--- src/rtl/lsu_pkg.sv ---
// Purpose : shared types and codes for the load/store unit memory controller.
// Latency : n/a (types, constants and a pure lane-enable helper only).
// Backpr. : n/a.
// Contents: FSM state enum, access-size enum, load-mask and store-func3 codes,
//           lane_be() helper mapping access size + byte offset to lane enables.
package lsu_pkg;

  typedef enum logic [1:0] {
    ST_IDLE = 2'd0,
    ST_BUS  = 2'd1,
    ST_RESP = 2'd2
  } state_e;

  typedef enum logic [1:0] {
    SZ_BYTE = 2'd0,
    SZ_HALF = 2'd1,
    SZ_WORD = 2'd2
  } size_e;

  // Load codes arrive on req_mask.
  localparam logic [3:0] MASK_LB  = 4'b0000;
  localparam logic [3:0] MASK_LH  = 4'b0001;
  localparam logic [3:0] MASK_LW  = 4'b1000;
  localparam logic [3:0] MASK_LBU = 4'b0010;
  localparam logic [3:0] MASK_LHU = 4'b0100;

  // Store codes arrive on req_func3.
  localparam logic [2:0] F3_SB = 3'b000;
  localparam logic [2:0] F3_SH = 3'b001;
  localparam logic [2:0] F3_SW = 3'b010;

  // Byte-lane enables for an access of size sz at byte offset off.
  function automatic logic [3:0] lane_be(input size_e sz, input logic [1:0] off);
    case (sz)
      SZ_BYTE: return 4'b0001 << off;
      SZ_HALF: return off[1] ? 4'b1100 : 4'b0011;
      default: return 4'b1111;
    endcase
  endfunction

endpackage

--- src/rtl/lsu_load_extract.sv ---
// Purpose : picks the addressed byte/half out of a bus word and extends it.
// Latency : combinational, zero cycles.
// Backpr. : none, pure function of its inputs.
// Ports   : rdata_i (bus word), off_i (byte offset), mask_i (load code),
//           data_o (right-aligned, sign/zero-extended load result).
module lsu_load_extract
  import lsu_pkg::*;
(
  input  logic [31:0] rdata_i,
  input  logic [1:0]  off_i,
  input  logic [3:0]  mask_i,
  output logic [31:0] data_o
);

  logic [7:0]  byte_sel;
  logic [15:0] half_sel;

  always_comb begin
    case (off_i)
      2'd0:    byte_sel = rdata_i[7:0];
      2'd1:    byte_sel = rdata_i[15:8];
      2'd2:    byte_sel = rdata_i[23:16];
      default: byte_sel = rdata_i[31:24];
    endcase
    // Half accesses are aligned, so only off_i[1] picks the lane pair.
    half_sel = off_i[1] ? rdata_i[31:16] : rdata_i[15:0];

    case (mask_i)
      MASK_LB:  data_o = {{24{byte_sel[7]}}, byte_sel};
      MASK_LBU: data_o = {24'h0, byte_sel};
      MASK_LH:  data_o = {{16{half_sel[15]}}, half_sel};
      MASK_LHU: data_o = {16'h0, half_sel};
      default:  data_o = rdata_i;
    endcase
  end

endmodule

--- src/rtl/lsu_mem_ctrl.sv ---
// Purpose : single-outstanding load/store controller between core and a
//           word-wide acked memory bus (lane steering, extension, alignment check).
// Latency : accept N -> bus_req N+1 -> resp_valid N+2 at best, +1 per ack wait
//           cycle; illegal/misaligned requests respond at N+1 with no bus access.
// Backpr. : req_ready only in IDLE; memory stalls by withholding bus_ack.
// Ports   : req_* core request, resp_* one-cycle response strobe,
//           bus_* registered memory access held stable until bus_ack.
module lsu_mem_ctrl
  import lsu_pkg::*;
#(
  parameter int ADDR_W = 32
) (
  input  logic              clk,
  input  logic              rst_n,
  input  logic              req_valid,
  output logic              req_ready,
  input  logic              req_we,
  input  logic [3:0]        req_mask,
  input  logic [2:0]        req_func3,
  input  logic [ADDR_W-1:0] req_addr,
  input  logic [31:0]       req_wdata,
  output logic              resp_valid,
  output logic [31:0]       resp_rdata,
  output logic              resp_err,
  output logic              bus_req,
  output logic              bus_we,
  output logic [ADDR_W-1:0] bus_addr,
  output logic [3:0]        bus_be,
  output logic [31:0]       bus_wdata,
  input  logic              bus_ack,
  input  logic [31:0]       bus_rdata
);

  state_e state_q, state_d;

  // ---------------------------------------------------------------- decode
  logic        dec_legal;
  size_e       dec_size;
  logic        dec_misal;
  logic [3:0]  dec_be;
  logic [31:0] dec_wdata;
  logic        req_ok;
  logic        accept;

  always_comb begin
    dec_legal = 1'b1;
    dec_size  = SZ_BYTE;
    if (req_we) begin
      case (req_func3)
        F3_SB:   dec_size = SZ_BYTE;
        F3_SH:   dec_size = SZ_HALF;
        F3_SW:   dec_size = SZ_WORD;
        default: dec_legal = 1'b0;
      endcase
    end else begin
      case (req_mask)
        MASK_LB, MASK_LBU: dec_size = SZ_BYTE;
        MASK_LH, MASK_LHU: dec_size = SZ_HALF;
        MASK_LW:           dec_size = SZ_WORD;
        default:           dec_legal = 1'b0;
      endcase
    end

    dec_misal = ((dec_size == SZ_HALF) && req_addr[0]) ||
                ((dec_size == SZ_WORD) && (req_addr[1:0] != 2'b00));
    dec_be    = lane_be(dec_size, req_addr[1:0]);

    // Store data is replicated across lanes so any enabled lane carries it.
    dec_wdata = '0;
    if (req_we) begin
      case (dec_size)
        SZ_BYTE: dec_wdata = {4{req_wdata[7:0]}};
        SZ_HALF: dec_wdata = {2{req_wdata[15:0]}};
        default: dec_wdata = req_wdata;
      endcase
    end
  end

  assign req_ok = dec_legal && !dec_misal;
  assign accept = (state_q == ST_IDLE) && req_valid;

  // ---------------------------------------------------------------- FSM
  always_ff @(posedge clk or negedge rst_n) begin
    if (!rst_n) state_q <= ST_IDLE;
    else        state_q <= state_d;
  end

  always_comb begin
    state_d = state_q;
    case (state_q)
      ST_IDLE: if (req_valid) state_d = req_ok ? ST_BUS : ST_RESP;
      ST_BUS:  if (bus_ack)   state_d = ST_RESP;
      ST_RESP: state_d = ST_IDLE;
      default: state_d = ST_IDLE;
    endcase
  end

  // Strobes are pure decodes of the state register, so reset clears them
  // immediately and an aborted bus access never reaches RESP.
  always_comb begin
    req_ready  = (state_q == ST_IDLE);
    bus_req    = (state_q == ST_BUS);
    resp_valid = (state_q == ST_RESP);
  end

  // ---------------------------------------------------------------- datapath
  logic              bus_we_q,    bus_we_d;
  logic [ADDR_W-1:0] bus_addr_q,  bus_addr_d;
  logic [3:0]        bus_be_q,    bus_be_d;
  logic [31:0]       bus_wdata_q, bus_wdata_d;
  logic [3:0]        ld_mask_q,   ld_mask_d;
  logic [1:0]        ld_off_q,    ld_off_d;
  logic [31:0]       resp_rdata_q, resp_rdata_d;
  logic              resp_err_q,   resp_err_d;
  logic [31:0]       ld_data;

  lsu_load_extract u_extract (
    .rdata_i (bus_rdata),
    .off_i   (ld_off_q),
    .mask_i  (ld_mask_q),
    .data_o  (ld_data)
  );

  always_comb begin
    bus_we_d     = bus_we_q;
    bus_addr_d   = bus_addr_q;
    bus_be_d     = bus_be_q;
    bus_wdata_d  = bus_wdata_q;
    ld_mask_d    = ld_mask_q;
    ld_off_d     = ld_off_q;
    resp_rdata_d = resp_rdata_q;
    resp_err_d   = resp_err_q;
    if (accept) begin
      if (req_ok) begin
        bus_we_d    = req_we;
        bus_addr_d  = {req_addr[ADDR_W-1:2], 2'b00};
        bus_be_d    = dec_be;
        bus_wdata_d = dec_wdata;
        ld_mask_d   = req_mask;
        ld_off_d    = req_addr[1:0];
      end else begin
        resp_rdata_d = '0;
        resp_err_d   = 1'b1;
      end
    end else if ((state_q == ST_BUS) && bus_ack) begin
      resp_rdata_d = bus_we_q ? 32'h0 : ld_data;
      resp_err_d   = 1'b0;
    end
  end

  always_ff @(posedge clk or negedge rst_n) begin
    if (!rst_n) begin
      bus_we_q     <= 1'b0;
      bus_addr_q   <= '0;
      bus_be_q     <= '0;
      bus_wdata_q  <= '0;
      ld_mask_q    <= '0;
      ld_off_q     <= '0;
      resp_rdata_q <= '0;
      resp_err_q   <= 1'b0;
    end else begin
      bus_we_q     <= bus_we_d;
      bus_addr_q   <= bus_addr_d;
      bus_be_q     <= bus_be_d;
      bus_wdata_q  <= bus_wdata_d;
      ld_mask_q    <= ld_mask_d;
      ld_off_q     <= ld_off_d;
      resp_rdata_q <= resp_rdata_d;
      resp_err_q   <= resp_err_d;
    end
  end

  assign bus_we     = bus_we_q;
  assign bus_addr   = bus_addr_q;
  assign bus_be     = bus_be_q;
  assign bus_wdata  = bus_wdata_q;
  assign resp_rdata = resp_rdata_q;
  assign resp_err   = resp_err_q;

endmodule

--- config.mk ---
export PLATFORM = asap7
export DESIGN_NAME = lsu_mem_ctrl
export DESIGN_NICKNAME = d
export VERILOG_FILES = /design/src/rtl/lsu_pkg.sv /design/src/rtl/lsu_load_extract.sv /design/src/rtl/lsu_mem_ctrl.sv
export SDC_FILE = /design/constraint.sdc
export NUM_CORES = 1
export LEC_CHECK = 0
export BUFFER_PORTS_ARGS = -buffer_cell BUFx2_ASAP7_75t_R
export CORE_MARGIN = 2
export CORE_UTILIZATION = 50
export CORNER = BC
export DETAILED_ROUTE_END_ITERATION = 10
export GPL_ROUTABILITY_DRIVEN = 0
export HOLD_SLACK_MARGIN = 10.0
export PLACE_DENSITY = 0.87
export SETUP_SLACK_MARGIN = 50.0
export SYNTH_ARGS = -nofsm -noshare
export SYNTH_HDL_FRONTEND = slang
export SYNTH_SLANG_ARGS = --single-unit
--- constraint.sdc ---
# times in ps, capacitances in fF
create_clock -name clk -period 520 [get_ports clk]
set_clock_uncertainty 5 [all_clocks]
set_input_delay 104 -clock clk [delete_from_list [all_inputs] [get_ports clk]]
set_output_delay 104 -clock clk [all_outputs]
set_load 2 [all_outputs]
* Word level (Yosys, flattened, before mapping)
Cells that the tools add are included.
Storage, ports and cells: latch bits 0, flip-flop bits (word level) 108, logic and storage cells 73, output and inout port bits 105, memory bits (read-only) 0, memories 0, RAM bits 0
Cells by class: reduce and logical (&&, ||, !) cells 21, shifts and indexed selects 1, add/sub/neg operators 0, magnitude comparators 0, divide/modulo/power cells 0, equality and inequality tests 18, multiplexer cells 24, multipliers 0, bitwise logic cells 0
Operators with widths (count):
- 32-bit two-way mux | 5
- 32-bit case mux with 4 select lines | 1
- 32-bit case mux with 2 select lines | 1
- 8-bit case mux with 3 select lines | 1
- 16-bit two-way mux | 1
- 2-bit case mux with 2 select lines | 3
- 4-bit by 1-bit == test with 1-bit output (second input constant) | 2
- 4-bit by 2-bit == test with 1-bit output (second input constant) | 2
- 4-bit by 3-bit == test with 1-bit output (second input constant) | 2
- 4-bit zero test | 2
- 2-bit two-way mux | 4
- 4-bit case mux with 2 select lines | 1
- 2-bit by 1-bit == test with 1-bit output (second input constant) | 3
- 2-bit == test (second input constant) | 3
- 2-bit zero test | 3
- 1-bit two-way mux | 6
- 2-bit AND reduction | 3
- 1-bit logical AND | 5
- 5-bit OR reduction | 1
- 4-bit == test (second input constant) | 1
- 4-bit two-way mux | 1
- 2-bit != test (second input constant) | 2
- 2-bit nonzero test | 2
- 1-bit by 2-bit left shift with 4-bit output (first input constant) | 1
- 8 further kinds | 8

* Longest topological paths before layout
Gate-level depths: netlist of run 1.
depth after elaboration 12, mapped depth 8, depth with buffers taken out 5

* Cells and area by module
Synthesis of run 1 repeated with hierarchy kept, for this count alone.
Second synthesis, totals: cells, all modules 682, area, all modules 97.628 sq um
Modules (own cells, without submodules):
- lsu_mem_ctrl | instances 1, area an instance 85.555 sq um, cells an instance 584, seq. area each 40.941 sq um
- lsu_load_extract | instances 1, area an instance 12.072 sq um, cells an instance 98, seq. area each 0.000 sq um

* Worst setup path after synthesis of run 1
No wires, ideal clock.
path type input port to flip-flop, from input port req_func3[0], to register bus_wdata_q[26], in the netlist bus_wdata[26], path slack 240.1 ps, data arrival time 260.1 ps, stages on the path 8, cell sequence XOR2x2 AO32x1 BUFx6f OAI21x1 AND3x1 BUFx6f BUFx12f AO31x2
Between the ends: word-level cells in the longest chain between the ends 9, elaborated cells on any way between the ends 19, those cells by class 4 x eq/ne; 6 x mux; 9 x reduce/logical
Ends and longest elaborated chain:
- start, declared | RTL line lsu_mem_ctrl.sv:19 | input logic [2:0] req_func3,
- 3-bit by 2-bit == test with 1-bit output / 3-bit by 1-bit == test with 1-bit output (equally long branches) | RTL line lsu_mem_ctrl.sv:49 | case (req_func3)
- 2-bit case mux with 2 select lines | RTL line lsu_mem_ctrl.sv:49
- 2-bit two-way mux | RTL line lsu_mem_ctrl.sv:48 | if (req_we) begin
- 2-bit by 1-bit == test with 1-bit output / 2-bit == test (equally long branches) | RTL line lsu_mem_ctrl.sv:64, lsu_mem_ctrl.sv:71, lsu_mem_ctrl.sv:65
- 1-bit logical AND, on equally long branches | RTL line lsu_mem_ctrl.sv:64, lsu_mem_ctrl.sv:65
- 1-bit logical OR | RTL line lsu_mem_ctrl.sv:64 | dec_misal = ((dec_size == SZ_HALF) && req_addr[0]) ||
- 1-bit zero test | RTL line lsu_mem_ctrl.sv:79 | assign req_ok = dec_legal && !dec_misal;
- 1-bit logical AND | RTL line lsu_mem_ctrl.sv:79
- 2-bit AND reduction (no source line)
- end signal, assigned | RTL line lsu_mem_ctrl.sv:165 | bus_wdata_q <= bus_wdata_d;
- end, declared | RTL line lsu_mem_ctrl.sv:110 | logic [31:0] bus_wdata_q, bus_wdata_d;
Parallel ways exist; a longest one is shown, timed or not. A chain may end at the register's enable or synchronous reset.

* Final worst setup path of run 1
from input port req_we, to register bus_addr_q[22], in the netlist bus_addr[22]
Between the ends: word-level cells in the longest chain between the ends 7, elaborated cells on any way between the ends 10, those cells by class 2 x eq/ne; 2 x mux; 6 x reduce/logical
Ends and longest elaborated chain:
- start, declared | RTL line lsu_mem_ctrl.sv:17 | input logic req_we,
- 2-bit two-way mux | RTL line lsu_mem_ctrl.sv:48
- 2-bit by 1-bit == test with 1-bit output / 2-bit == test (equally long branches) | RTL line lsu_mem_ctrl.sv:64, lsu_mem_ctrl.sv:65
- 1-bit logical AND, on equally long branches | RTL line lsu_mem_ctrl.sv:64, lsu_mem_ctrl.sv:65
- 1-bit logical OR | RTL line lsu_mem_ctrl.sv:64
- 1-bit zero test | RTL line lsu_mem_ctrl.sv:79
- 1-bit logical AND * | RTL line lsu_mem_ctrl.sv:79
- 2-bit AND reduction (no source line) *
- end signal, assigned | RTL line lsu_mem_ctrl.sv:163 | bus_addr_q <= bus_addr_d;
- end, declared | RTL line lsu_mem_ctrl.sv:108 | logic [ADDR_W-1:0] bus_addr_q, bus_addr_d;
Every way passes the cells marked *; elsewhere a longest branch is shown, timed or not.

==> impl_results.html, run 1 <==
<table>
<tr><th>Metric</th><th>Value</th></tr>
<tr><th colspan="2">Timing</th></tr>
<tr><td>Highest Clock Rate</td><td>2880 MHz</td></tr>
<tr><td>Aggregate negative setup slack</td><td>0 ps</td></tr>
<tr><td>Number of pins with negative max-slew slack in the final report</td><td>0</td></tr>
<tr><td>Actual slew at the worst max-slew pin</td><td>165 ps</td></tr>
<tr><td>Number of failing hold endpoints at the final stage</td><td>0</td></tr>
<tr><td>Final worst path period need</td><td>347 ps</td></tr>
<tr><td>Unrepaired setup endpoints after global routing</td><td>no</td></tr>
<tr><td>Headroom to the max-slew limit</td><td>0.485</td></tr>
<tr><td>Count of endpoints failing setup in the final report</td><td>0</td></tr>
<tr><td>Tcrit/Tclk final</td><td>0.667</td></tr>
<tr><th colspan="2">Global route</th></tr>
<tr><td>Maximum number of pins on one net before global-route repair</td><td>70</td></tr>
<tr><td>Total overflow reported by the global router</td><td>0</td></tr>
<tr><td>All-Layer GR Usage</td><td>0.0945</td></tr>
<tr><td>Vias in the first global route</td><td>6651</td></tr>
<tr><td>Wire length of the first global-routing pass</td><td>3620 um</td></tr>
<tr><th colspan="2">Floorplan</th></tr>
<tr><td>Die extent in x</td><td>17.3 um</td></tr>
<tr><td>Core Box Area</td><td>171 sq um</td></tr>
<tr><td>Rows</td><td>48</td></tr>
<tr><td>Height of the die</td><td>17.3 um</td></tr>
<tr><td>Number of top-level pins</td><td>213</td></tr>
<tr><td>Starting Density</td><td>0.515</td></tr>
<tr><td>Die footprint</td><td>299 sq um</td></tr>
<tr><th colspan="2">Route</th></tr>
<tr><td>Pre-antenna DRT Iters</td><td>4</td></tr>
<tr><td>Total vias in the final route</td><td>7467</td></tr>
<tr><td>Count of routing violations after the opening detailed-route iteration</td><td>290</td></tr>
<tr><td>ANT nets after route</td><td>0</td></tr>
<tr><td>Per-cell routed wire length</td><td>2.43 um</td></tr>
<tr><td>WL final</td><td>2420 um</td></tr>
<tr><td>DRC Markers</td><td>0</td></tr>
<tr><td>Ratio of routed vias to standard cells</td><td>7.48</td></tr>
<tr><th colspan="2">CTS</th></tr>
<tr><td>Clock-pin slew on the worst setup and hold paths</td><td>22 ps</td></tr>
<tr><td>Number of levels in the clock H-tree</td><td>3</td></tr>
<tr><td>Count of clock tree sinks</td><td>108</td></tr>
<tr><td>Maximum buffer depth of the clock tree</td><td>2</td></tr>
<tr><td>Clock tree from TritonCTS</td><td>done</td></tr>
<tr><td>Clock network latency to the later pin of the worst-skew pair</td><td>51 ps</td></tr>
<tr><td>Cts hold-fix bufs</td><td>0</td></tr>
<tr><td>Number of gates resized after cts</td><td>0</td></tr>
<tr><td>TritonCTS buffer count</td><td>9</td></tr>
<tr><td>Post-CTS Setup Bufs</td><td>0</td></tr>
<tr><td>Clock root buffer</td><td>BUFx4</td></tr>
<tr><th colspan="2">Logic synthesis</th></tr>
<tr><td>Yosys Warn Count</td><td>1</td></tr>
<tr><td>Gate Count Post-Synth</td><td>621</td></tr>
<tr><td>Cell area after synthesis</td><td>88.4 sq um</td></tr>
<tr><td>Synthesized area per cell</td><td>0.142 sq um</td></tr>
<tr><td>Unique cell type count in the Yosys netlist</td><td>37</td></tr>
<tr><td>Post-synthesis register bit count</td><td>108</td></tr>
<tr><td>Share of the yosys chip area belonging to registers</td><td>0.463</td></tr>
<tr><th colspan="2">Setup path</th></tr>
<tr><td>CP Max Fanout</td><td>45</td></tr>
<tr><td>CP Capture Type</td><td>register</td></tr>
<tr><td>Number of buffer and inverter stages on the critical path</td><td>2</td></tr>
<tr><td>Slowest-stage cell, CP</td><td>OR3x1</td></tr>
<tr><td>Launching element type of the critical path</td><td>input port</td></tr>
<tr><td>Worst path required time</td><td>560 ps</td></tr>
<tr><td>Crit Path Category</td><td>input port to register</td></tr>
<tr><td>Signal arrival time at the worst endpoint</td><td>387 ps</td></tr>
<tr><td>Delay-heaviest family, CP</td><td>compound AO/OA/AOI/OAI gates</td></tr>
<tr><td>Max stage delay on crit path</td><td>48 ps</td></tr>
<tr><td>Critical Path, Cell by Cell</td><td>BUFx2, NOR3x1, AO32x1, OA21x2, OR3x1, BUFx3, AO21x1</td></tr>
<tr><th colspan="2">Placement</th></tr>
<tr><td>Number of cells after detailed placement</td><td>982</td></tr>
<tr><td>Number of buffers added on ports</td><td>210</td></tr>
<tr><td>Half-perimeter wire length after detailed placement</td><td>1850 um</td></tr>
<tr><th colspan="2">Power</th></tr>
<tr><td>Leakage component of the power</td><td>48.3 nW</td></tr>
<tr><td>Total power per unit cell area</td><td>11200 mW/mm^2</td></tr>
<tr><td>Worst VDD drop</td><td>0.00281 V</td></tr>
<tr><th colspan="2">Cells and area</th></tr>
<tr><td>Leading cell type in the layout, fill and taps excluded</td><td>BUFx2</td></tr>
<tr><td>Non-filler instance count after layout</td><td>998</td></tr>
<tr><td>Number of antenna cells inserted</td><td>0</td></tr>
<tr><td>Area grow syn2layout</td><td>23.3%</td></tr>
<tr><td>Leading cell types in the layout, fill and taps excluded</td><td>BUFx2, INVx1, DFFASRHQNx1, TIEHIx1, AO21x1</td></tr>
<tr><td>Final net count</td><td>1005</td></tr>
<tr><td>Fraction of layout cells with a size suffix above 1</td><td>0.340</td></tr>
<tr><td>Fillers</td><td>935</td></tr>
<tr><th colspan="2">Run status</th></tr>
<tr><td>Outcome</td><td>finished clean</td></tr>
<tr><th colspan="2">Flow run</th></tr>
<tr><td>Max-cap violations</td><td>0</td></tr>
<tr><th colspan="2">Worst hold path</th></tr>
<tr><td>Class of the most critical hold timing path</td><td>register to register</td></tr>
</table>
-- power by group --
group / internal (mW) / total (mW) / switching [mW]
Combinational: 0.281 / 0.580 / 0.299
Clock: 0.0894 / 0.193 / 0.103
Sequential: 0.390 / 0.446 / 0.0554
Total: 0.761 / 1.22 / 0.457
-- area by class of cell --
| class | count | area, sq um | share of cell area |
|---|---|---|---|
| clock buffers | 14 | 1.81 | 0.0166 |
| flip-flops and latches | 108 | 40.9 | 0.376 |
| inverters | 122 | 5.34 | 0.0490 |
| multi-input cells | 332 | 37.3 | 0.343 |
| well taps | 96 | 2.80 | 0.0257 |
| clock inverters | 2 | 0.160 | 0.00147 |
| repair buffers | 214 | 15.7 | 0.144 |
| tie cells | 110 | 4.81 | 0.0442 |
-- stage by stage --
step | setup slack, ps | power, mW | hold WS [ps] | instance area [sq um] | utilization
finish | 173 | 1.22 | 33.7 | 109 | 0.635
global route | 167 | 1.26 | 34.7 | 109 | 0.635
CTS | 187 | 1.22 | 33.9 | 109 | 0.635
detailed placement | 134 | 1.03 | 33.8 | 107 | 0.624
global placement | 140 | 1.03 | 33.6 | 107 | 0.624
floorplan | 240 | 0.871 | 32.1 | 93.1 | -
-- sequential cells by signal, summed over array words and instances (netlist names) --
signal and flops:
bus_be 4, bus_wdata 32, bus_addr 30, bus_we 1, ld_mask_q 4, resp_err 1, ld_off_q 2, state_q 2
resp_rdata 32
-- Yosys cell counts --
cell	instances	area [sq um]
AO32x1	55	6.42
OA211x2	9	1.05
AO211x2	3	0.700
BUFx3	8	0.700
AOI221x1	3	0.612
BUFx6f	2	0.292
OAI22x1	6	0.875
AO221x1	14	2.04
XOR2x2	2	0.321
DFFASRHQNx1	108	40.9
TIEHIx1	1	0.0437
BUFx12f	1	0.262
NOR2x1	9	0.787
NOR3x1	3	0.481
AO21x1	81	7.09
AOI21x1	4	0.467
NAND3x1	1	0.160
OR4x1	1	0.102
OAI21x1	2	0.233
OA31x2	5	1.09
OR5x1	2	0.233
AO222x2	7	1.22
BUFx2	45	3.28
OR3x1	6	0.525
AND3x1	13	1.14
INVx1	122	5.34
TIELOx1	1	0.0437
AND4x1	39	3.98
OA21x2	23	2.35
AO31x2	10	2.33
BUFx4f	1	0.117
OR2x2	1	0.0875
XNOR2x2	1	0.160
AOI22x1	1	0.146
AND2x2	16	1.40
NAND2x1	14	1.22
AND5x1	1	0.117
-- per-layer routing --
layer  track usage  vias to the layer above  wire length [um]
M6               0                        0                 0
M2           0.201                     3906               762
M7               0                        -                 0
M3           0.172                      770              1060
M4          0.0499                      128               423
M1               -                     2661                 -
M5          0.0442                        2               173
-- worst reg2reg max path: stages (launching register included) --
cell and delay (ps):
DFFASRHQNx1 95, INVx1 74, AO211x2 40, AND4x1 37
AO221x1 24, AO32x1 19
-- final timing paths --
kind | slack, ps | cells after the start | endpoint | start
min | 34 | 1 | bus_wdata[22]$_DFFE_PN0P_ | bus_wdata[22]$_DFFE_PN0P_
max in group asynchronous | 344 | 2 | resp_rdata[19]$_DFFE_PN0P_ | rst_n
min in group asynchronous | 63 | 1 | bus_wdata[5]$_DFFE_PN0P_ | rst_n
min reg2reg | 34 | 1 | bus_wdata[22]$_DFFE_PN0P_ | bus_wdata[22]$_DFFE_PN0P_
max | 173 | 7 | bus_addr[22]$_DFFE_PN0P_ | req_we
max reg2reg | 212 | 5 | resp_rdata[9]$_DFFE_PN0P_ | ld_off_q[1]$_DFFE_PN0P_
-- cell families (layout without fill, tap and decap cells) --
family / after synthesis / in the layout / synth area share
compound gates: 223 / 223 / 0.301
buf+inv: 179 / 352 / 0.113
flops: 108 / 108 / 0.463
simple gates: 106 / 106 / 0.116
xor+xnor: 3 / 3 / 0.00545
other cells: 2 / 110 / 0.000990
(Power assumes the default switching activity.)
==> inputs of run 2 (changes only) <==
Settings changed: CORE_UTILIZATION 50 to 48, PLACE_DENSITY 0.87 to 0.88.
Clock period 520 ps to 280 ps, I/O delays scaled along.
==> run 2 against run 1 <==
Hold slack got worse by 24 ps. Largest power group unchanged. Global-route usage barely moved. Clock-buffer cell count fell by 2. Largest cell class unchanged.
==> impl_results.html, run 2 (synthesis results as in run 1) <==
<table>
<tr><th>Metric</th><th>Value</th></tr>
<tr><th colspan="2">Setup path</th></tr>
<tr><td>Startpoint of the worst-slack reg-to-reg timing path</td><td>ld_off_q[1]$_DFFE_PN0P_</td></tr>
<tr><td>Max stage delay on crit path</td><td>45 ps</td></tr>
<tr><td>Crit Path Category</td><td>register to register</td></tr>
<tr><td>Launching element type of the critical path</td><td>register</td></tr>
<tr><td>Worst R2R Path Depth</td><td>5</td></tr>
<tr><td>Worst path required time</td><td>311 ps</td></tr>
<tr><td>CP Capture Type</td><td>register</td></tr>
<tr><td>CP Max Fanout</td><td>14</td></tr>
<tr><td>Critical Path, Cell by Cell</td><td>INVx1, AO211x2, AND4x1, AO221x1, AO32x1</td></tr>
<tr><td>Signal arrival time at the worst endpoint</td><td>252 ps</td></tr>
<tr><td>Slowest-stage cell, CP</td><td>DFFASRHQNx1</td></tr>
<tr><td>Endpoint of the lowest-slack register-to-register path</td><td>resp_rdata[14]$_DFFE_PN0P_</td></tr>
<tr><td>Slack of the worst reg-to-reg path</td><td>59 ps</td></tr>
<tr><th colspan="2">Route</th></tr>
<tr><td>WL final</td><td>2480 um</td></tr>
<tr><td>Per-cell routed wire length</td><td>2.42 um</td></tr>
<tr><td>Pre-antenna DRT Iters</td><td>4</td></tr>
<tr><td>Count of routing violations after the opening detailed-route iteration</td><td>258</td></tr>
<tr><td>ANT nets after route</td><td>0</td></tr>
<tr><td>Total vias in the final route</td><td>7684</td></tr>
<tr><td>Ratio of routed vias to standard cells</td><td>7.49</td></tr>
<tr><td>DRC Markers</td><td>0</td></tr>
<tr><th colspan="2">Global route</th></tr>
<tr><td>Vias in the first global route</td><td>6806</td></tr>
<tr><td>All-Layer GR Usage</td><td>0.0944</td></tr>
<tr><td>Maximum number of pins on one net before global-route repair</td><td>40</td></tr>
<tr><td>Total overflow reported by the global router</td><td>0</td></tr>
<tr><td>Wire length of the first global-routing pass</td><td>3700 um</td></tr>
<tr><th colspan="2">Cells and area</th></tr>
<tr><td>Number of antenna cells inserted</td><td>0</td></tr>
<tr><td>Register Area</td><td>40.9 sq um</td></tr>
<tr><td>Multi-input gate area</td><td>37.3 sq um</td></tr>
<tr><td>Leading cell types in the layout, fill and taps excluded</td><td>BUFx2, INVx1, DFFASRHQNx1, TIEHIx1, AO21x1</td></tr>
<tr><td>Leading cell type in the layout, fill and taps excluded</td><td>BUFx2</td></tr>
<tr><td>Area grow syn2layout</td><td>25.8%</td></tr>
<tr><td>Fraction of layout cells with a size suffix above 1</td><td>0.359</td></tr>
<tr><td>Fillers</td><td>907</td></tr>
<tr><td>Final net count</td><td>1032</td></tr>
<tr><td>End-of-flow core utilization</td><td>0.623</td></tr>
<tr><th colspan="2">Power</th></tr>
<tr><td>Leakage component of the power</td><td>50.9 nW</td></tr>
<tr><td>Worst VDD drop</td><td>0.00546 V</td></tr>
<tr><td>Total power per unit cell area</td><td>20200 mW/mm^2</td></tr>
<tr><th colspan="2">Floorplan</th></tr>
<tr><td>Core Box Area</td><td>179 sq um</td></tr>
<tr><td>Starting Density</td><td>0.495</td></tr>
<tr><td>Die extent in x</td><td>17.6 um</td></tr>
<tr><td>Height of the die</td><td>17.6 um</td></tr>
<tr><td>Die footprint</td><td>309 sq um</td></tr>
<tr><td>Rows</td><td>49</td></tr>
<tr><td>Number of top-level pins</td><td>213</td></tr>
<tr><th colspan="2">CTS</th></tr>
<tr><td>TritonCTS buffer count</td><td>9</td></tr>
<tr><td>Count of clock tree sinks</td><td>108</td></tr>
<tr><td>Clock network latency to the later pin of the worst-skew pair</td><td>51 ps</td></tr>
<tr><td>Clock root buffer</td><td>BUFx4</td></tr>
<tr><td>Clock tree from TritonCTS</td><td>done</td></tr>
<tr><td>Number of levels in the clock H-tree</td><td>3</td></tr>
<tr><td>Post-CTS Setup Bufs</td><td>0</td></tr>
<tr><td>Maximum buffer depth of the clock tree</td><td>2</td></tr>
<tr><td>Clock-pin slew on the worst setup and hold paths</td><td>25 ps</td></tr>
<tr><th colspan="2">Timing</th></tr>
<tr><td>Aggregate negative setup slack</td><td>0 ps</td></tr>
<tr><td>Headroom to the max-slew limit</td><td>0.595</td></tr>
<tr><td>Tcrit/Tclk final</td><td>0.788</td></tr>
<tr><td>Actual slew at the worst max-slew pin</td><td>130 ps</td></tr>
<tr><td>Highest Clock Rate</td><td>4530 MHz</td></tr>
<tr><td>Number of failing hold endpoints at the final stage</td><td>0</td></tr>
<tr><td>Final worst path period need</td><td>221 ps</td></tr>
<tr><td>Unrepaired setup endpoints after global routing</td><td>no</td></tr>
<tr><td>Count of endpoints failing setup in the final report</td><td>0</td></tr>
<tr><td>Number of pins with negative max-slew slack in the final report</td><td>0</td></tr>
<tr><th colspan="2">Worst hold path</th></tr>
<tr><td>Class of the most critical hold timing path</td><td>input port to async pin</td></tr>
<tr><th colspan="2">Run status</th></tr>
<tr><td>Outcome</td><td>finished clean</td></tr>
<tr><th colspan="2">Placement</th></tr>
<tr><td>Half-perimeter wire length after detailed placement</td><td>1950 um</td></tr>
<tr><td>Number of buffers added on ports</td><td>210</td></tr>
<tr><th colspan="2">Flow run</th></tr>
<tr><td>Max-cap violations</td><td>0</td></tr>
</table>
run 2: changes by cell type in the layout (fill, tap and decap cells not counted), sizes merged:
cell	previous run	this run
INV	124	125
BUF	228	253
run 2: layout make-up:
class	count	share of cell area
flip-flops and latches	108	0.368
multi-input cells	332	0.336
repair buffers	241	0.165
inverters	122	0.0480
tie cells	110	0.0433
well taps	98	0.0257
clock buffers	12	0.0121
clock inverters	3	0.00236
run 2: how the worst max path moves through the flow:
stage	from	end	slack [ps]	depth (start not counted)
after floorplan	req_mask[2]	bus_wdata[26]$_DFFE_PN0P_	49	8
final	ld_off_q[1]$_DFFE_PN0P_	resp_rdata[14]$_DFFE_PN0P_	59	5
after global placement	req_mask[2]	bus_be[3]$_DFFE_PN0P_	31	7
after detailed placement	req_mask[2]	bus_be[3]$_DFFE_PN0P_	28	7
after CTS	ld_off_q[1]$_DFFE_PN0P_	resp_rdata[14]$_DFFE_PN0P_	62	5
after global routing	ld_off_q[1]$_DFFE_PN0P_	resp_rdata[14]$_DFFE_PN0P_	52	5
run 2: metal layers:
metal | global-route usage | up-vias | part of all wire | wire length, um
M6 | 0 | 0 | 0 | 0
M7 | 0 | - | 0 | 0
M3 | 0.172 | 816 | 0.44 | 1090
M4 | 0.0507 | 132 | 0.18 | 436
M1 | - | 2714 | - | -
M2 | 0.205 | 4022 | 0.32 | 787
M5 | 0.0397 | 0 | 0.067 | 167
run 2: what timing repair did:
item,CTS,global route
endpoints found under the setup margin,0,0
hold endpoints to repair,1,0
resized for setup,0,0
hold buffers,1,0
run 2: worst max-delay path, delay by kind of cell, from the launching register on:
family | cells | cell delay (ps)
compound gates | 3 | 78
flops | 1 | 45
buf+inv | 1 | 39
simple gates | 1 | 36
run 2: where the power goes:
part           leakage (nW)  switching, mW  total, mW  internal (mW)
clock                  1.23          0.192      0.313          0.121
combinational          37.9          0.579       1.12          0.538
sequential             11.7         0.0866      0.811          0.724
run 2: stage by stage:
| step | area [sq um] | setup WS [ps] | hold WS [ps] | cells | total power, mW |
|---|---|---|---|---|---|
| after floorplan | 93.1 | 49.4 | 32.1 | 729 | 1.62 |
| after global placement | 110 | 31.2 | 33.7 | 1010 | 1.93 |
| after detailed placement | 110 | 28.3 | 34.0 | 1010 | 1.94 |
| after CTS | 111 | 62.4 | 12.1 | 1026 | 2.25 |
| after global routing | 111 | 52.4 | 11.0 | 1026 | 2.32 |
| final | 111 | 59.4 | 9.34 | 1026 | 2.24 |
==> inputs of run 3 (changes only) <==
Settings changed: CORE_UTILIZATION 48 to 50, PLACE_DENSITY 0.88 to 0.87.
Clock period 280 ps to 220 ps, I/O delays scaled along.
==> run 3 against run 2 <==
Via count is 11% higher. First-iteration DRC count is 3.1% higher. Global-route usage is 1.1 points higher. Design area is 16% higher. Worst setup slack worse by 46 ps. Critical path type unchanged. Largest cell class unchanged.
==> impl_results.html, run 3 (synthesis results as in run 1) <==
<table>
<tr><th>Metric</th><th>Value</th></tr>
<tr><th colspan="2">Run status</th></tr>
<tr><td>Outcome</td><td>finished clean</td></tr>
<tr><th colspan="2">CTS</th></tr>
<tr><td>Clock tree from TritonCTS</td><td>done</td></tr>
<tr><td>Clock network latency to the later pin of the worst-skew pair</td><td>50 ps</td></tr>
<tr><td>Maximum buffer depth of the clock tree</td><td>2</td></tr>
<tr><td>Count of clock tree sinks</td><td>108</td></tr>
<tr><td>Clock root buffer</td><td>BUFx4</td></tr>
<tr><td>Number of levels in the clock H-tree</td><td>3</td></tr>
<tr><td>Clock-pin slew on the worst setup and hold paths</td><td>24 ps</td></tr>
<tr><td>TritonCTS buffer count</td><td>9</td></tr>
<tr><th colspan="2">Setup path</th></tr>
<tr><td>Launching element type of the critical path</td><td>register</td></tr>
<tr><td>CP Max Fanout</td><td>14</td></tr>
<tr><td>Critical Path, Cell by Cell</td><td>AND2x4, NAND2x2, BUFx6f, BUFx3, AO31x2, BUFx6f, AO32x1</td></tr>
<tr><td>Most used cell along the critical path</td><td>BUFx6f</td></tr>
<tr><td>Slowest-stage cell, CP</td><td>DFFASRHQNx1</td></tr>
<tr><td>Crit Path Category</td><td>register to register</td></tr>
<tr><td>Signal arrival time at the worst endpoint</td><td>239 ps</td></tr>
<tr><td>Max stage delay on crit path</td><td>56 ps</td></tr>
<tr><td>Worst path required time</td><td>252 ps</td></tr>
<tr><td>CP Capture Type</td><td>register</td></tr>
<tr><th colspan="2">Route</th></tr>
<tr><td>ANT nets after route</td><td>0</td></tr>
<tr><td>Total vias in the final route</td><td>8551</td></tr>
<tr><td>Count of routing violations after the opening detailed-route iteration</td><td>266</td></tr>
<tr><td>Per-cell routed wire length</td><td>2.43 um</td></tr>
<tr><td>Ratio of routed vias to standard cells</td><td>7.28</td></tr>
<tr><td>WL final</td><td>2860 um</td></tr>
<tr><td>Pre-antenna DRT Iters</td><td>4</td></tr>
<tr><td>DRC Markers</td><td>0</td></tr>
<tr><th colspan="2">Timing</th></tr>
<tr><td>Highest Clock Rate</td><td>4830 MHz</td></tr>
<tr><td>Number of pins with negative max-slew slack in the final report</td><td>0</td></tr>
<tr><td>Count of endpoints failing setup in the final report</td><td>0</td></tr>
<tr><td>Headroom to the max-slew limit</td><td>0.711</td></tr>
<tr><td>Unrepaired setup endpoints after global routing</td><td>yes</td></tr>
<tr><td>Tcrit/Tclk final</td><td>0.941</td></tr>
<tr><td>Final worst path period need</td><td>207 ps</td></tr>
<tr><td>Actual slew at the worst max-slew pin</td><td>92.5 ps</td></tr>
<tr><td>Number of failing hold endpoints at the final stage</td><td>0</td></tr>
<tr><th colspan="2">Power</th></tr>
<tr><td>Leakage component of the power</td><td>70.3 nW</td></tr>
<tr><td>Total power per unit cell area</td><td>26400 mW/mm^2</td></tr>
<tr><td>Worst VDD drop</td><td>0.00877 V</td></tr>
<tr><td>Total chip power</td><td>3.40 mW</td></tr>
<tr><th colspan="2">Cells and area</th></tr>
<tr><td>Leading cell type in the layout, fill and taps excluded</td><td>BUFx3</td></tr>
<tr><td>Fraction of layout cells with a size suffix above 1</td><td>0.462</td></tr>
<tr><td>Fillers</td><td>742</td></tr>
<tr><td>Register Area</td><td>40.9 sq um</td></tr>
<tr><td>Final net count</td><td>1182</td></tr>
<tr><td>Area grow syn2layout</td><td>46.0%</td></tr>
<tr><td>Number of antenna cells inserted</td><td>0</td></tr>
<tr><td>Multi-input gate area</td><td>38.4 sq um</td></tr>
<tr><td>Leading cell types in the layout, fill and taps excluded</td><td>BUFx3, BUFx2, INVx1</td></tr>
<tr><td>End-of-flow core utilization</td><td>0.752</td></tr>
<tr><th colspan="2">Placement</th></tr>
<tr><td>Half-perimeter wire length after detailed placement</td><td>1970 um</td></tr>
<tr><td>Number of buffers added on ports</td><td>210</td></tr>
<tr><th colspan="2">Floorplan</th></tr>
<tr><td>Die extent in x</td><td>17.3 um</td></tr>
<tr><td>Rows</td><td>48</td></tr>
<tr><td>Die footprint</td><td>299 sq um</td></tr>
<tr><td>Core Box Area</td><td>171 sq um</td></tr>
<tr><td>Number of top-level pins</td><td>213</td></tr>
<tr><td>Starting Density</td><td>0.515</td></tr>
<tr><td>Height of the die</td><td>17.3 um</td></tr>
<tr><th colspan="2">Global route</th></tr>
<tr><td>Total overflow reported by the global router</td><td>0</td></tr>
<tr><td>Maximum number of pins on one net before global-route repair</td><td>34</td></tr>
<tr><td>Wire length of the first global-routing pass</td><td>4080 um</td></tr>
<tr><td>All-Layer GR Usage</td><td>0.106</td></tr>
<tr><td>Vias in the first global route</td><td>7563</td></tr>
<tr><th colspan="2">Worst hold path</th></tr>
<tr><td>Class of the most critical hold timing path</td><td>input port to async pin</td></tr>
<tr><th colspan="2">Flow run</th></tr>
<tr><td>Max-cap violations</td><td>0</td></tr>
</table>
run 3: critical path, delay by kind of cell (launching register included):
kind / cells / cell delay [ps]
simple gates: 2 / 35
flops: 1 / 56
buf+inv: 3 / 46
compound gates: 2 / 46
run 3: per-stage QoR:
step	TNS, ps	cells	hold WS [ps]	instance area [sq um]	worst slack (ps)
final	0	1175	11.3	129	13.0
after global routing	0	1175	10.2	129	11.8
after CTS	0	1139	10.1	124	20.0
after detailed placement	-111	1028	33.1	112	-9.39
after global placement	-75.8	1028	32.4	112	-7.88
after floorplan	0	729	22.1	93.9	1.48
run 3: layout make-up:
| type | instances | share of cell area |
|---|---|---|
| well taps | 96 | 0.0217 |
| repair buffers | 388 | 0.270 |
| inverters | 122 | 0.0420 |
| clock buffers | 12 | 0.0112 |
| tie cells | 110 | 0.0373 |
| clock inverters | 4 | 0.00283 |
| multi-input cells | 335 | 0.297 |
| flip-flops and latches | 108 | 0.317 |
run 3: metal layers:
metal / vias to the layer above / GRT usage / routed length [um]
M7: - / 0 / 0
M6: 0 / 0 / 0
M5: 0 / 0.0448 / 157
M4: 138 / 0.0477 / 475
M3: 940 / 0.203 / 1370
M2: 4454 / 0.224 / 849
M1: 3019 / - / -
run 3: path summary, 6_finish.rpt:
kind	start	slack, ps	cells past startpoint	endpoint
setup / recovery	state_q[1]$_DFFE_PN0P_	13	7	resp_rdata[14]$_DFFE_PN0P_
hold / removal	rst_n	11	2	bus_be[0]$_DFFE_PN0P_
setup reg to reg	state_q[1]$_DFFE_PN0P_	13	7	resp_rdata[14]$_DFFE_PN0P_
hold reg to reg	bus_wdata[4]$_DFFE_PN0P_	42	2	bus_wdata[4]$_DFFE_PN0P_
max in group asynchronous	rst_n	135	3	resp_rdata[10]$_DFFE_PN0P_
min in group clk	req_wdata[15]	12	4	bus_wdata[31]$_DFFE_PN0P_
run 3: timing repair:
item	in CTS	in global routing
pin swaps	25	28
setup endpoints to repair	147	209
endpoints found under the hold margin	67	3
hold buffers	46	3
gates resized for setup	99	84
setup buffers	36	28
gates cloned	13	5
run 3: report_power, final:
| group | internal [mW] | leakage, nW | total, mW | switching [mW] |
|---|---|---|---|---|
| Sequential | 0.921 | 11.7 | 1.02 | 0.0990 |
| Clock | 0.173 | 1.42 | 0.432 | 0.259 |
| Combinational | 1.07 | 57.2 | 1.95 | 0.882 |
